### src/rtl/regfile_pkg.sv
// Shared register-file types: data/address widths and the writeback entry.
package regfile_pkg;
  localparam int XLEN = 32;
  localparam int AW   = 5;

  typedef struct packed {
    logic [AW-1:0]   rd;
    logic [XLEN-1:0] data;
  } wb_entry_t;
endpackage

### src/rtl/wb_fifo.sv
// Synchronous FIFO of writeback entries. Besides push/pop/count it exposes every
// slot rotated into age order (index 0 = head/oldest) with a valid bit, so the
// match logic upstream can find pending destinations and the youngest match.
module wb_fifo
  import regfile_pkg::*;
#(
  parameter int DEPTH = 4,
  localparam int PW = $clog2(DEPTH),
  localparam int CW = PW + 1
) (
  input  logic                  clk,
  input  logic                  rst,
  input  logic                  push,
  input  wb_entry_t             push_ent,
  input  logic                  pop,
  output wb_entry_t             head,
  output logic [CW-1:0]         count,
  output logic                  full,
  output logic                  empty,
  output wb_entry_t [DEPTH-1:0] age_ent,
  output logic [DEPTH-1:0]      age_vld
);

  wb_entry_t     mem_q [DEPTH];
  wb_entry_t     mem_d [DEPTH];
  logic [PW-1:0] wr_ptr_q, wr_ptr_d;
  logic [PW-1:0] rd_ptr_q, rd_ptr_d;
  logic [CW-1:0] cnt_q, cnt_d;

  // Next-state: callers guarantee push only when not full, pop only when not empty.
  always_comb begin
    mem_d    = mem_q;
    wr_ptr_d = wr_ptr_q;
    rd_ptr_d = rd_ptr_q;
    if (push) begin
      mem_d[wr_ptr_q] = push_ent;
      wr_ptr_d        = wr_ptr_q + PW'(1);
    end
    if (pop) rd_ptr_d = rd_ptr_q + PW'(1);
    cnt_d = cnt_q + CW'(push) - CW'(pop);
  end

  // State registers; storage is cleared so the head reads zero out of reset.
  always_ff @(posedge clk) begin
    if (rst) begin
      for (int i = 0; i < DEPTH; i++) mem_q[i] <= '0;
      wr_ptr_q <= '0;
      rd_ptr_q <= '0;
      cnt_q    <= '0;
    end else begin
      mem_q    <= mem_d;
      wr_ptr_q <= wr_ptr_d;
      rd_ptr_q <= rd_ptr_d;
      cnt_q    <= cnt_d;
    end
  end

  // Age-ordered view; pointer wrap is free because DEPTH is a power of two.
  always_comb begin
    for (int i = 0; i < DEPTH; i++) begin
      age_ent[i] = mem_q[rd_ptr_q + PW'(i)];
      age_vld[i] = (CW'(i) < cnt_q);
    end
  end

  assign head  = mem_q[rd_ptr_q];
  assign count = cnt_q;
  assign full  = (cnt_q == CW'(DEPTH));
  assign empty = (cnt_q == '0);

endmodule

### src/rtl/regfile_writeback.sv
// Write-side front end of the register file: round-robin arbitration between the
// ALU and LSU result channels, rd==0 filtering, an in-order queue draining one
// write per cycle, and pending-write lookup for two issue-stage sources.
// Optional feature: define WB_BYPASS_EN to add byp_data_a/byp_data_b, carrying the
// youngest queued data for each matching source.
module regfile_writeback
  import regfile_pkg::*;
#(
  parameter int DEPTH = 4
) (
  input  logic                  clk,
  input  logic                  rst,
  input  logic                  alu_valid,
  output logic                  alu_ready,
  input  logic [AW-1:0]         alu_rd,
  input  logic [XLEN-1:0]       alu_data,
  input  logic                  lsu_valid,
  output logic                  lsu_ready,
  input  logic [AW-1:0]         lsu_rd,
  input  logic [XLEN-1:0]       lsu_data,
  input  logic                  rf_hold,
  output logic                  rf_write_en,
  output logic [AW-1:0]         rf_addr_w,
  output logic [XLEN-1:0]       rf_data_w,
  input  logic [AW-1:0]         chk_addr_a,
  input  logic [AW-1:0]         chk_addr_b,
  output logic                  pend_a,
  output logic                  pend_b,
`ifdef WB_BYPASS_EN
  output logic [XLEN-1:0]       byp_data_a,
  output logic [XLEN-1:0]       byp_data_b,
`endif
  output logic [$clog2(DEPTH):0] q_count
);

  wb_entry_t             push_ent, head;
  wb_entry_t [DEPTH-1:0] age_ent;
  logic [DEPTH-1:0]      age_vld;
  logic                  fifo_full, fifo_empty;
  logic                  both, alu_fire, lsu_fire, push;
  logic                  rr_q, rr_d;  // 1 = LSU wins the next contested cycle

  // Arbitration: readiness depends only on occupancy plus the round-robin loser mask.
  always_comb begin
    both      = alu_valid & lsu_valid;
    alu_ready = !fifo_full & !(both & rr_q);
    lsu_ready = !fifo_full & !(both & !rr_q);
    alu_fire  = alu_valid & alu_ready;
    lsu_fire  = lsu_valid & lsu_ready;
    push_ent  = lsu_fire ? '{rd: lsu_rd, data: lsu_data} : '{rd: alu_rd, data: alu_data};
    // rd==0 completes the handshake but is dropped and does not count as a grant.
    push      = (alu_fire & (alu_rd != '0)) | (lsu_fire & (lsu_rd != '0));
    rr_d      = rr_q ^ (both & push);
  end

  // Round-robin pointer register.
  always_ff @(posedge clk) begin
    if (rst) rr_q <= 1'b0;
    else     rr_q <= rr_d;
  end

  assign rf_write_en = !fifo_empty & !rf_hold;
  assign rf_addr_w   = head.rd;
  assign rf_data_w   = head.data;

  wb_fifo #(.DEPTH(DEPTH)) u_fifo (
    .clk      (clk),
    .rst      (rst),
    .push     (push),
    .push_ent (push_ent),
    .pop      (rf_write_en),
    .head     (head),
    .count    (q_count),
    .full     (fifo_full),
    .empty    (fifo_empty),
    .age_ent  (age_ent),
    .age_vld  (age_vld)
  );

  // Pending-write match; scanning oldest to youngest lets the youngest match win.
  always_comb begin
    pend_a = 1'b0;
    pend_b = 1'b0;
`ifdef WB_BYPASS_EN
    byp_data_a = '0;
    byp_data_b = '0;
`endif
    for (int i = 0; i < DEPTH; i++) begin
      if (age_vld[i] && (chk_addr_a != '0) && (age_ent[i].rd == chk_addr_a)) begin
        pend_a = 1'b1;
`ifdef WB_BYPASS_EN
        byp_data_a = age_ent[i].data;
`endif
      end
      if (age_vld[i] && (chk_addr_b != '0) && (age_ent[i].rd == chk_addr_b)) begin
        pend_b = 1'b1;
`ifdef WB_BYPASS_EN
        byp_data_b = age_ent[i].data;
`endif
      end
    end
  end

endmodule

### config.mk
export PLATFORM = asap7
export DESIGN_NAME = regfile_writeback
export DESIGN_NICKNAME = d
export VERILOG_FILES = /design/src/rtl/regfile_pkg.sv /design/src/rtl/wb_fifo.sv /design/src/rtl/regfile_writeback.sv
export SDC_FILE = /design/constraint.sdc
export NUM_CORES = 1
export LEC_CHECK = 0
export BUFFER_PORTS_ARGS = -buffer_cell BUFx2_ASAP7_75t_R
export CORE_MARGIN = 1.2
export CORE_UTILIZATION = 41
export CORNER = TC
export CTS_CLUSTER_DIAMETER = 50
export DETAILED_ROUTE_END_ITERATION = 8
export SKIP_LAST_GASP = 1
export SYNTH_ARGS = -nofsm -noshare
export SYNTH_HDL_FRONTEND = slang
export SYNTH_SLANG_ARGS = --single-unit
### constraint.sdc
# times in ps, capacitances in fF
create_clock -name clk -period 320 [get_ports clk]
set_input_delay 32 -clock clk [delete_from_list [all_inputs] [get_ports clk]]
set_output_delay 32 -clock clk [all_outputs]
set_load 10 [all_outputs]
### Word level (Yosys, flattened, before mapping)

Index checks and enable logic that the tools add are counted.

| cells by class | value |
|---|---|
| add/sub/neg operators | 6 |
| $lt $le $gt $ge | 10 |
| equal/unequal tests | 9 |
| mux-type cells | 24 |
| bitwise operators | 18 |
| reduce and logical (&&, ||, !) cells | 28 |

Operators by type and width:

| cell | number |
|---|---|
| $mux 37 | 10 |
| $bmux 37 s2 | 4 |
| $bwmux 148 | 1 |
| $demux 37 s2 | 1 |
| $eq 5x5->1 | 8 |
| $reduce_bool 5->1 | 4 |
| $logic_and 1x1->1 | 17 |
| $ge 3x3->1 const B | 5 |
| $not 2->3 | 5 |
| $and 1x1->1 | 11 |
| $mux 1 | 8 |
| $logic_not 1->1 | 6 |
| $lt 1x3->1 const A | 2 |
| $lt 2x3->1 const A | 2 |
| $add 2x1->2 const B | 2 |
| $add 2x2->2 const B | 2 |
| $add 3x1->3 | 1 |
| $eq 3x3->1 const B | 1 |
| $logic_not 3->1 | 1 |
| $lt 3x1->1 const B | 1 |
| $sub 3x1->3 | 1 |
| $or 1x1->1 | 1 |
| $xor 1x1->1 | 1 |

| storage, ports and cells | value |
|---|---|
| flip-flop bits (word level) | 156 |
| input port bits | 89 |
| output and inout bits | 45 |
| logic and storage cells | 107 |

### Logic depth before layout (Yosys ltp)

Gate-level depths: netlist of run 1.

| depth | value |
|---|---|
| depth after elaboration | 10 |
| depth in mapped cells | 10 |
| gate-level depth less buffers | 7 |

### Hierarchy

From an unflattened synthesis of run 1, not the netlist that was laid out.

| unflattened totals | value |
|---|---|
| cell total of the unflattened synthesis | 1,499 |
| area total of the unflattened synthesis | 180.165 um2 |

By module, submodules not included:

| module | times used | cells an instance | area each (um2) | seq. area each (um2) |
|---|---|---|---|---|
| wb_fifo | 1 | 1,332 | 159.112 | 45.198 |
| regfile_writeback | 1 | 167 | 21.054 | 0.292 |

### Worst setup path before layout of run 1

Ideal clock, no wire load.

| path | value |
|---|---|
| path kind | reg2out |
| start | reg u_fifo.rd_ptr_q[0] |
| end | out pend_b |
| data arrival time | 351.2 ps |
| data required time | 288.0 ps |
| path slack | -63.2 ps |
| cell stages (with the launch flop) | 9 |
| path buffers | 2 |
| cell sequence | DFFHQNx1 > BUFx6f > BUFx6f > AND2x2 > AOI21x1 > AO21x1 > XNOR2x2 > AND4x1 > AO221x1 |

| on the way | value |
|---|---|
| longest elaborated chain between the ends | 10 |
| elaborated cells on any way between the ends | 31 |
| classes of those cells | add/sub: 3; eq/ne: 4; mux: 16; bitwise: 4; reduce/logical: 4 |

RTL lines:

| item | line | source |
|---|---|---|
| start: declaration | wb_fifo.sv:27 | `logic [PW-1:0] rd_ptr_q, rd_ptr_d;` |
| start signal: assignment | wb_fifo.sv:53 | `rd_ptr_q <= rd_ptr_d;` |
| $not 2->3 | -- |  |
| $bmux 37 s2 | -- |  |
| $mux 37 (2 in series) | -- |  |
| via rf_addr_w[0] | regfile_writeback.sv:23 | `output logic [AW-1:0] rf_addr_w,` |
| $eq 5x5->1 | regfile_writeback.sv:95 | `if (age_vld[i] && (chk_addr_b != '0) && (age_ent[i].rd == chk_addr_b)) begin` |
| $logic_and 1x1->1 | regfile_writeback.sv:95 |  |
| $mux 1 (4 in series) | regfile_writeback.sv:95 |  |
| end: declaration | regfile_writeback.sv:28 | `output logic pend_b,` |

The timed path passes the listed nets, and every way through them passes these cells. The select of a mux whose other input is x is not followed.

### Worst setup path in the final report of run 1

| path | value |
|---|---|
| start | reg u_fifo.rd_ptr_q[0] |
| end | out pend_a |

| on the way | value |
|---|---|
| longest elaborated chain between the ends | 10 |
| elaborated cells on any way between the ends | 31 |
| classes of those cells | add/sub: 3; eq/ne: 4; mux: 16; bitwise: 4; reduce/logical: 4 |

RTL lines:

| item | line | source |
|---|---|---|
| $add 2x1->2 or $not 2->3 (tied branches) | wb_fifo.sv:61 | `age_ent[i] = mem_q[rd_ptr_q + PW'(i)];` |
| $not 2->3 (not written as such) or $bmux 37 s2 (tied branches) | wb_fifo.sv:61 |  |
| $bmux 37 s2 or $mux 37 (tied branches) | wb_fifo.sv:61 |  |
| $mux 37 (not written as such) | wb_fifo.sv:61 |  |
| $mux 37 (not written as such) or $eq 5x5->1 (tied branches) | wb_fifo.sv:61, regfile_writeback.sv:89 |  |
| $eq 5x5->1 or $logic_and 1x1->1 (tied branches) | regfile_writeback.sv:89 | `if (age_vld[i] && (chk_addr_a != '0) && (age_ent[i].rd == chk_addr_a)) begin` |
| $logic_and 1x1->1 or $mux 1 (tied branches) | regfile_writeback.sv:89 |  |
| $mux 1 (2 in series) | regfile_writeback.sv:89 |  |
| $mux 1 (*) | regfile_writeback.sv:89 |  |
| end: declaration | regfile_writeback.sv:27 | `output logic pend_a,` |

Mark *: on every way between the ends. The rest lies on a longest branch, timed or not. The select of a mux whose other input is x is not followed.

==> results of run 1 <==
metrics by stage:
stage	instance area (sq um)	util (%)	total power (uW)	setup slack (ps)	hold slack (ps)
floorplan	139	-	1160	-42.4	58.5
global placement	153	46.3	1280	-65.6	61.5
detailed placement	153	46.3	1280	-67.8	61.5
CTS	164	49.4	1870	-146	0.0921
global route	165	49.9	1920	-157	0.270
finish	165	49.9	1870	-145	2.18
flip-flops by register name, indices dropped and copies added, names as in the netlist:
register         flops
u_fifo.wr_ptr_q      2
rr_q                 1
u_fifo.count         3
u_fifo.mem_q       148
u_fifo.rd_ptr_q      2
power breakdown:
| group | internal [uW] | leakage (uW) | switching (uW) | total [uW] |
|---|---|---|---|---|
| clock network | 315 | 0.00865 | 276 | 591 |
| registers | 640 | 0.0347 | 26.2 | 666 |
| logic | 262 | 0.123 | 348 | 610 |
cells by family after synthesis:
group	Yosys count	synth area share, %
AO/OA/AOI/OAI	357	28.1
flip-flops	156	32.9
buffers and inverters	154	7.81
XOR/XNOR	48	5.62
AND/OR/NAND/NOR	393	25.5
layout make-up:
type	count	area, sq um
inverter	51	2.39
clock buffer	20	4.32
clock inverter	12	2.80
timing repair buffer	273	24.0
sequential	156	45.5
timing repair inverter	1	0.0875
multi-input combinational	798	82.3
fill	1739	166
tap	134	3.91
path summary, 6_finish.rpt:
path / start / endpoint / cells past startpoint
worst min-delay path: alu_data[30] / u_fifo.mem_q[30]$_SDFFE_PP0P_ / 4
worst min register to register: u_fifo.mem_q[77]$_SDFFE_PP0P_ / u_fifo.mem_q[77]$_SDFFE_PP0P_ / 2
worst max register to register: u_fifo.count[1]$_SDFF_PP0_ / u_fifo.mem_q[0]$_SDFFE_PP0P_ / 7
worst max-delay path: u_fifo.rd_ptr_q[0]$_SDFFE_PP0P_ / pend_a / 9
cells in the final DEF, fill, tap and decap left out, types with 23 or more instances in the layout:
master	instances
BUFx2	155
XNOR2x2	27
OR2x2	37
BUFx3	86
AND2x2	24
OR3x1	159
AO21x1	72
OAI21x1	183
NAND2x1	117
INVx1	47
DFFHQNx1	154
AO21x2	34
OA211x2	43
AND3x1	23
worst reg2reg max path: stages, from the launching register on:
cell and delay, ps:
DFFHQNx1 77, INVx3 20, OR3x2 34, AND3x1 41, BUFx6f 32, NAND2x1 33
AO21x1 41, OAI21x1 22
synth_stat cells (all sizes together):
library cell and instances:
AO221 2, AO211 1, INV 51, BUF 103, OR3 160, OR4 2
AOI211 2, AOI221 1, DFFHQN 156, NAND2 117, AOI21 6, XOR2 17
AND2 25, OA21 10, AND3 23, OAI21 183, OR5 4, OA22 1
OR2 37, AND5 1, XNOR2 31, OA211 43, AO21 106, NOR2 11
AO32 2, AND4 8, NAND3 5
metal layers:
metal	GRT usage [%]	wire length, microns	vias up
M1	-	-	4190
M2	21.1	1330	5852
M3	18.9	1640	490
M4	1.88	221	93
M5	2.31	101	0
M6	0	0	0
M7	0	0	-
repair_timing:
action / CTS / global route
setup endpoints to repair: 41 / 93
hold buffers: 27 / 15
endpoints found under the hold margin: 41 / 28
pin swaps: 1 / 2
cloned: 1 / 0
setup buffers: 4 / 0
gates resized for setup: 31 / 21
==> qor.txt, run 1 <==
nets - 1387
H-tree depth - 4
crit-path cells - BUFx12f > NAND2x1 > OA211x2 > AO21x1 > XNOR2x1 > OA211x2 > OA211x2 > OR4x2 > BUFx4f
CTS Sinks - 156
share of layout cells above drive strength 1 - 39.0%
max_slew headroom - 62.8%
fin. max-slew vios - 0
DR WL/cell - 2.27 microns
Synth Instances - 1108
Routed Antenna Nets - 0
Synth top area share - 32.9%
CP most frequent cell - OA211x2
worst vdd ir - 3.83 mV
Post-Route WL - 3.29 mm
Tightest Pin Transition - 119 ps
hold crit path type - in2reg
CTS Root Cell - BUFx4
Area Overhead vs Synth - 19.8%
Worst setup EP type - output port
Yosys top cell by area - DFFHQNx1
syn_nets - 1197
Leakage - 0.166 uW
Post-Syn Area - 138 sq um
Worst Skew - 5.42 ps
antenna cells - 0
largest net degree at the start of global routing - 47
std cell rows - 67
first-pass GRT wire length - 5.09 mm
dpl cells - 1366
post-synthesis average cell area - 0.125 sq um
number of port buffers - 133
RSZ-0062 raised after global routing - true
core box area - 331 sq um
largest cells by area after synthesis - DFFHQNx1 33%, OAI21x1 15%, OR3x1 10%, NAND2x1 7.4%, AO21x1 6.6%
RD Place Congestion - 0.562
vias per cell - 7.35
clock buffer depth - 2
Yosys reg bits - 156
GRT Util Overall - 9.12%
grt ovf - 0
Critical Path AT - 433 ps
Initial Util - 41.7%
Non-Filler Instances - 1445
startpoint types - register
width of the chip - 20.8 microns
DR iter-0 viols - 329
Buf+Inv Stages, Crit Path - 2
final worst path period need - 465 ps
synth warn - 1
Pre-antenna DRT Iters - 4
critical path type - reg2out
Hold Vio Cnt, Final - 0
slowest cell on the critical path - DFFHQNx3
failing checks - setup timing
Worst EP required - 288 ps
Sum Neg Setup Slack - -2489 ps
synth unique cells - 36
max cap viols - 0
pwr dens - 11300 nW/um^2
critical path's top delay family - compound AO/OA/AOI/OAI gates
final setup fails - 41
DIE HEIGHT - 20.8 microns
CP Max Fanout - 21
status - finished with violations
vias in the first global route - 9854
HPWL Detailed - 2.24 mm
cts bufs inserted - 17
clock-pin slew on the worst setup and hold paths - 18 ps
via count - 10625
Clk Latency, worst-skew pair - 85 ps
FMAX - 2150 MHz
Seq/Total Area, Yosys - 32.9%
die area - 431 sq um
R2R setup slack - 3 ps
DRC - 0
PnR worst setup slack - -145 ps
period utilization - 145%
slowest stage delay, CP - 74 ps
I/O pin total - 134
CTS tree - built
(Power assumes the default switching activity.)
==> run 2: changes to the inputs <==
CTS_CLUSTER_DIAMETER = not set   (was 50)
PLACE_DENSITY = 0.71   (was not set)
REMOVE_ABC_BUFFERS = 1   (was not set)
==> qor.txt, run 2 (same netlist as run 1, synthesis figures left out) <==
Leakage - 0.166 uW (about the same)
HPWL Detailed - 2.20 mm (was 2.24 mm)
Pre-antenna DRT Iters - 4 (unchanged)
I/O pin total - 134 (unchanged)
DR WL/cell - 2.22 microns (was 2.27 microns)
RD Place Congestion - 0.561 (was 0.562)
Final Cell Area - 164 sq um (was 165 sq um)
startpoint types - register (unchanged)
Tightest Pin Transition - 116 ps (was 119 ps)
Worst setup EP type - output port (unchanged)
hold crit path type - in2reg (unchanged)
Power Total - 1930 uW (was 1870 uW)
CTS Root Cell - BUFx4 (unchanged)
nets - 1366 (was 1387)
H-tree depth - 4 (unchanged)
failing checks - setup timing (unchanged)
DR iter-0 viols - 238 (was 329)
final setup fails - 39 (was 41)
RSZ-0062 raised after global routing - true (unchanged)
CTS tree - built (unchanged)
cts bufs inserted - 17 (unchanged)
fin. max-slew vios - 0 (unchanged)
max reg flops - 148 (unchanged)
DRC - 0 (unchanged)
Worst Skew - 6.98 ps (was 5.42 ps)
grt ovf - 0 (unchanged)
Worst EP required - 288 ps (about the same)
worst vdd ir - 3.83 mV (about the same)
critical path type - reg2out (unchanged)
clock buffer depth - 2 (unchanged)
most frequent cells in the layout - 183 x OAI21x1, 159 x OR3x1, 153 x DFFHQNx1 (was 183 x OAI21x1, 159 x OR3x1, 155 x BUFx2)
via count - 10666 (was 10625)
CP Max Fanout - 5 (was 21)
vias in the first global route - 9742 (was 9854)
dpl cells - 1358 (was 1366)
slowest stage delay, CP - 84 ps (was 74 ps)
first-pass GRT wire length - 4.91 mm (was 5.09 mm)
largest net degree at the start of global routing - 67 (was 47)
width of the chip - 20.8 microns (unchanged)
core box area - 331 sq um (unchanged)
Critical Path AT - 430 ps (was 433 ps)
die area - 431 sq um (unchanged)
Routed Antenna Nets - 0 (unchanged)
final worst path period need - 461 ps (was 465 ps)
max_slew headroom - 63.7% (was 62.8%)
period utilization - 144% (was 145%)
DIE HEIGHT - 20.8 microns (unchanged)
Hold Vio Cnt, Final - 0 (unchanged)
Buf+Inv Stages, Crit Path - 2 (unchanged)
GRT Util Overall - 8.73% (was 9.12%)
Post-Route WL - 3.16 mm (was 3.29 mm)
Placed Area - 152 sq um (was 153 sq um)
critical path's top delay family - compound AO/OA/AOI/OAI gates (unchanged)
PnR worst setup slack - -141 ps (was -145 ps)
Clk Latency, worst-skew pair - 86 ps (was 85 ps)
slowest cell on the critical path - DFFHQNx3 (unchanged)
Area Overhead vs Synth - 18.7% (was 19.8%)
Final Util - 49.5% (was 49.9%)
share of layout cells above drive strength 1 - 36.4% (was 39.0%)
max cap viols - 0 (unchanged)
pwr dens - 11800 nW/um^2 (was 11300 nW/um^2)
number of port buffers - 133 (unchanged)
Initial Util - 41.7% (unchanged)
CTS Sinks - 156 (unchanged)
status - finished with violations (unchanged)
antenna cells - 0 (unchanged)
clock-pin slew on the worst setup and hold paths - 18 ps (about the same)
std cell rows - 67 (unchanged)
most common cell after layout, fill and taps aside - OAI21x1 (unchanged)
largest register by flop count - u_fifo.mem_q (unchanged)
crit-path cells - BUFx6f > AND2x4 > AOI21x1 > XNOR2x2 > OA211x2 > OA211x2 > AO32x1 > AO221x1 > BUFx6f (was BUFx12f > NAND2x1 > OA211x2 > AO21x1 > XNOR2x1 > OA211x2 > OA211x2 > OR4x2 > BUFx4f)
Non-Filler Instances - 1424 (was 1445)
vias per cell - 7.49 (was 7.35)
FMAX - 2170 MHz (was 2150 MHz)
## run 2: cell count changes in the layout (fill, tap and decap cells not counted), moves of 3 or more
cell	previous run	this run
BUFx12f	4	0
INVx6	4	1
BUFx2	155	118
INVx8	3	0
BUFx4f	3	10
AO21x1	72	96
BUFx24	2	6
BUFx3	86	96
AO21x2	34	10
BUFx6f	22	27
## run 2: power by group
part | internal (uW) | switching (uW)
combinational | 259 | 345
clock | 416 | 239
sequential | 642 | 26.7
## run 2: worst reg2reg max path, stage delays in order, from the launching register on
cell and delay, ps:
DFFHQNx2 64, BUFx3 24, INVx3 8, OR3x2 50
AND3x4 42, BUFx24 33, NAND2x1 28, AO21x1 38
OAI21x1 16
## run 2: repair_timing
action,4_1_cts,5_1_grt
pin swaps,6,41
cloned,2,0
hold buffers,4,22
gates resized for setup,68,28
hold endpoints to repair,5,40
setup buffers,3,3
endpoints found under the setup margin,95,99
## run 2: layer usage
layer	wire length, microns	track usage [%]	part of all wire [%]	vias to the layer above
M1	-	-	-	4151
M2	1230	20.4	39	5819
M3	1580	17.9	50	602
M4	263	2.13	8.3	94
M5	87	1.92	2.7	0
M6	0	0	0	0
M7	0	0	0	-
## run 2: path summary, 6_finish.rpt
check / depth (start not counted) / to / slack, ps / start
setup reg to reg: 8 / u_fifo.mem_q[129]$_SDFFE_PP0P_ / 6 / u_fifo.count[1]$_SDFF_PP0_
hold reg to reg: 2 / u_fifo.mem_q[87]$_SDFFE_PP0P_ / 61 / u_fifo.mem_q[87]$_SDFFE_PP0P_
hold / removal: 4 / u_fifo.mem_q[128]$_SDFFE_PP0P_ / 3 / lsu_data[17]
setup / recovery: 9 / pend_b / -141 / u_fifo.rd_ptr_q[0]$_SDFFE_PP0P_
## run 2: area by class of cell
class                      instances  area, sq um
inverter                          51         2.35
multi-input combinational        798         82.2
fill                            1604          167
tap                              134         3.91
timing repair buffer             253         22.9
clock buffer                      26         6.11
clock inverter                     6        0.787
sequential                       156         45.5
## run 2: through the flow
step	hold WS [ps]	worst slack, ps	setup TNS (ps)
3_3_place_gp	61.5	-60.0	-790
4_1_cts	0.348	-141	-2637
3_5_place_dp	61.1	-60.7	-824
6_report	2.51	-141	-2880
2_1_floorplan	26.7	-670	-34564
5_1_grt	0.335	-153	-3111
==> run 3: changes to the inputs <==
==> constraint.sdc (replaced) <==
# times in ps, capacitances in fF
create_clock -name clk -period 320 [get_ports clk]
set_input_delay 96 -clock clk [delete_from_list [all_inputs] [get_ports clk]]
set_output_delay 96 -clock clk [all_outputs]
set_load 10 [all_outputs]
==> qor.txt, run 3 (same netlist as run 1, synthesis figures left out) <==
most common cell after layout, fill and taps aside - OAI21x1 (unchanged)
max reg flops - 148 (unchanged)
DIE HEIGHT - 20.8 microns (unchanged)
antenna cells - 0 (unchanged)
final setup fails - 193 (was 39)
CP Max Fanout - 6 (was 5)
M4 WL post-DR - 365 microns (was 263 microns)
DRC - 0 (unchanged)
I/O pin total - 134 (unchanged)
number of port buffers - 133 (unchanged)
Power Total - 1990 uW (was 1930 uW)
largest register by flop count - u_fifo.mem_q (unchanged)
std cell rows - 67 (unchanged)
pwr dens - 11100 nW/um^2 (was 11800 nW/um^2)
nets - 1431 (was 1366)
fin. max-slew vios - 0 (unchanged)
hold crit path type - in2reg (unchanged)
grt ovf - 0 (unchanged)
critical path type - reg2out (unchanged)
Post-CTS Hold Fix Bufs - 0 (was 4)
share of layout cells above drive strength 1 - 42.0% (was 36.4%)
vias per cell - 7.53 (was 7.49)
core box area - 331 sq um (unchanged)
width of the chip - 20.8 microns (unchanged)
vias in the first global route - 10131 (was 9742)
failing checks - setup timing (unchanged)
Initial Util - 41.7% (unchanged)
M3 WL post-DR - 1.80 mm (was 1.58 mm)
Pre-antenna DRT Iters - 4 (unchanged)
FMAX - 1890 MHz (was 2170 MHz)
pre-CTS setup slack - -128 ps (was -60.7 ps)
Final Cell Area - 180 sq um (was 164 sq um)
H-tree depth - 4 (unchanged)
Placed Area - 157 sq um (was 152 sq um)
DR WL/cell - 2.38 microns (was 2.22 microns)
CTS Sinks - 156 (unchanged)
CP most frequent cell - OA211x2
CTS tree - built (unchanged)
Area Overhead vs Synth - 30.5% (was 18.7%)
Tightest Pin Transition - 88.7 ps (was 116 ps)
fillers - 1527 (was 1604)
Non-Filler Instances - 1489 (was 1424)
GRT Util Overall - 9.43% (was 8.73%)
clock-pin slew on the worst setup and hold paths - 21 ps (was 18 ps)
HPWL Detailed - 2.32 mm (was 2.20 mm)
Clk Latency, worst-skew pair - 86 ps (about the same)
most frequent cells in the layout - 183 x OAI21x1, 159 x OR3x1, 154 x DFFHQNx1 (was 183 x OAI21x1, 159 x OR3x1, 153 x DFFHQNx1)
startpoint types - register (unchanged)
slowest cell on the critical path - DFFHQNx3 (unchanged)
status - finished with violations (unchanged)
Worst Skew - 7.84 ps (was 6.98 ps)
Hold Vio Cnt, Final - 0 (unchanged)
die area - 431 sq um (unchanged)
worst vdd ir - 4.56 mV (was 3.83 mV)
crit-path cells - BUFx12f > AND2x4 > AOI21x1 > XNOR2x2 > OA211x2 > OA211x2 > AO32x1 > AO221x1 > BUFx6f (was BUFx6f > AND2x4 > AOI21x1 > XNOR2x2 > OA211x2 > OA211x2 > AO32x1 > AO221x1 > BUFx6f)
cts bufs inserted - 17 (unchanged)
Leakage - 0.201 uW (was 0.166 uW)
Worst setup EP type - output port (unchanged)
Routed Antenna Nets - 0 (unchanged)
largest net degree at the start of global routing - 42 (was 67)
clock buffer depth - 2 (unchanged)
Worst EP required - 224 ps (was 288 ps)
period utilization - 165% (was 144%)
Critical Path AT - 432 ps (was 430 ps)
RD Place Congestion - 0.561 (about the same)
first-pass GRT wire length - 5.24 mm (was 4.91 mm)
slowest stage delay, CP - 87 ps (was 84 ps)
max cap viols - 0 (unchanged)
max_slew headroom - 72.3% (was 63.7%)
final worst path period need - 528 ps (was 461 ps)
via count - 11209 (was 10666)
M2 WL - 1.28 mm (was 1.23 mm)
PnR worst setup slack - -208 ps (was -141 ps)
RSZ-0062 raised after global routing - true (unchanged)
dpl cells - 1406 (was 1358)
CTS Root Cell - BUFx4 (unchanged)
DR iter-0 viols - 231 (was 238)
Post-Route WL - 3.54 mm (was 3.16 mm)
Final Util - 54.4% (was 49.5%)
## run 3: power breakdown
| group | internal (uW) | switching (uW) | leakage, uW |
|---|---|---|---|
| Combinational | 353 | 378 | 0.158 |
| Sequential | 640 | 27.4 | 0.0347 |
| Clock | 332 | 264 | 0.00876 |
| Total | 1330 | 669 | 0.201 |
## run 3: worst max-delay path, delay by kind of cell (launching register included)
family | cells | cell delay, ps
buf+inv | 2 | 53
compound gates | 5 | 147
xor+xnor | 1 | 38
flops | 1 | 87
simple gates | 1 | 19
## run 3: stage by stage
| step | TNS (ps) | hold WS, ps |
|---|---|---|
| finish | -7396 | 55.7 |
| detailed placement | -9081 | 61.7 |
| global route | -9190 | 53.3 |
| CTS | -5389 | 57.7 |
| floorplan | -37103 | 59.8 |
| global placement | -8969 | 61.3 |
## run 3: path summary, 6_finish.rpt
| check | from | endpoint | slack (ps) | cells past startpoint |
|---|---|---|---|---|
| worst max-delay path | u_fifo.rd_ptr_q[0]$_SDFFE_PP0P_ | pend_b | -208 | 9 |
| worst min-delay path | lsu_data[23] | u_fifo.mem_q[23]$_SDFFE_PP0P_ | 56 | 4 |
| worst max register to register | u_fifo.count[1]$_SDFF_PP0_ | u_fifo.mem_q[142]$_SDFFE_PP0P_ | -19 | 12 |
| worst min register to register | u_fifo.mem_q[77]$_SDFFE_PP0P_ | u_fifo.mem_q[77]$_SDFFE_PP0P_ | 62 | 2 |
## run 3: cell type report
| type | count | area (sq um) | area share [%] |
|---|---|---|---|
| repair buffers | 318 | 37.9 | 21.0 |
| inverters | 51 | 2.35 | 1.30 |
| multi-input cells | 798 | 83.4 | 46.3 |
| clock buffers | 21 | 4.65 | 2.58 |
| clock inverters | 11 | 2.36 | 1.31 |
| well taps | 134 | 3.91 | 2.17 |
| flip-flops and latches | 156 | 45.5 | 25.3 |
## run 3: repair_timing
item                       4_1_cts  5_1_grt
setup buffers                    9       14
pin swaps                       15       15
hold endpoints to repair         0        0
gates cloned                    18       14
setup endpoints to repair      169      193
resized for setup              207       95
## run 3: per-layer routing
layer | up-vias | GRT usage, % | part of all wire [%]
M1 | 4280 | - | -
M2 | 6078 | 21.4 | 36
M3 | 758 | 20.0 | 51
M4 | 93 | 2.12 | 10
M5 | 0 | 2.08 | 2.4
M6 | 0 | 0 | 0
M7 | - | 0 | 0
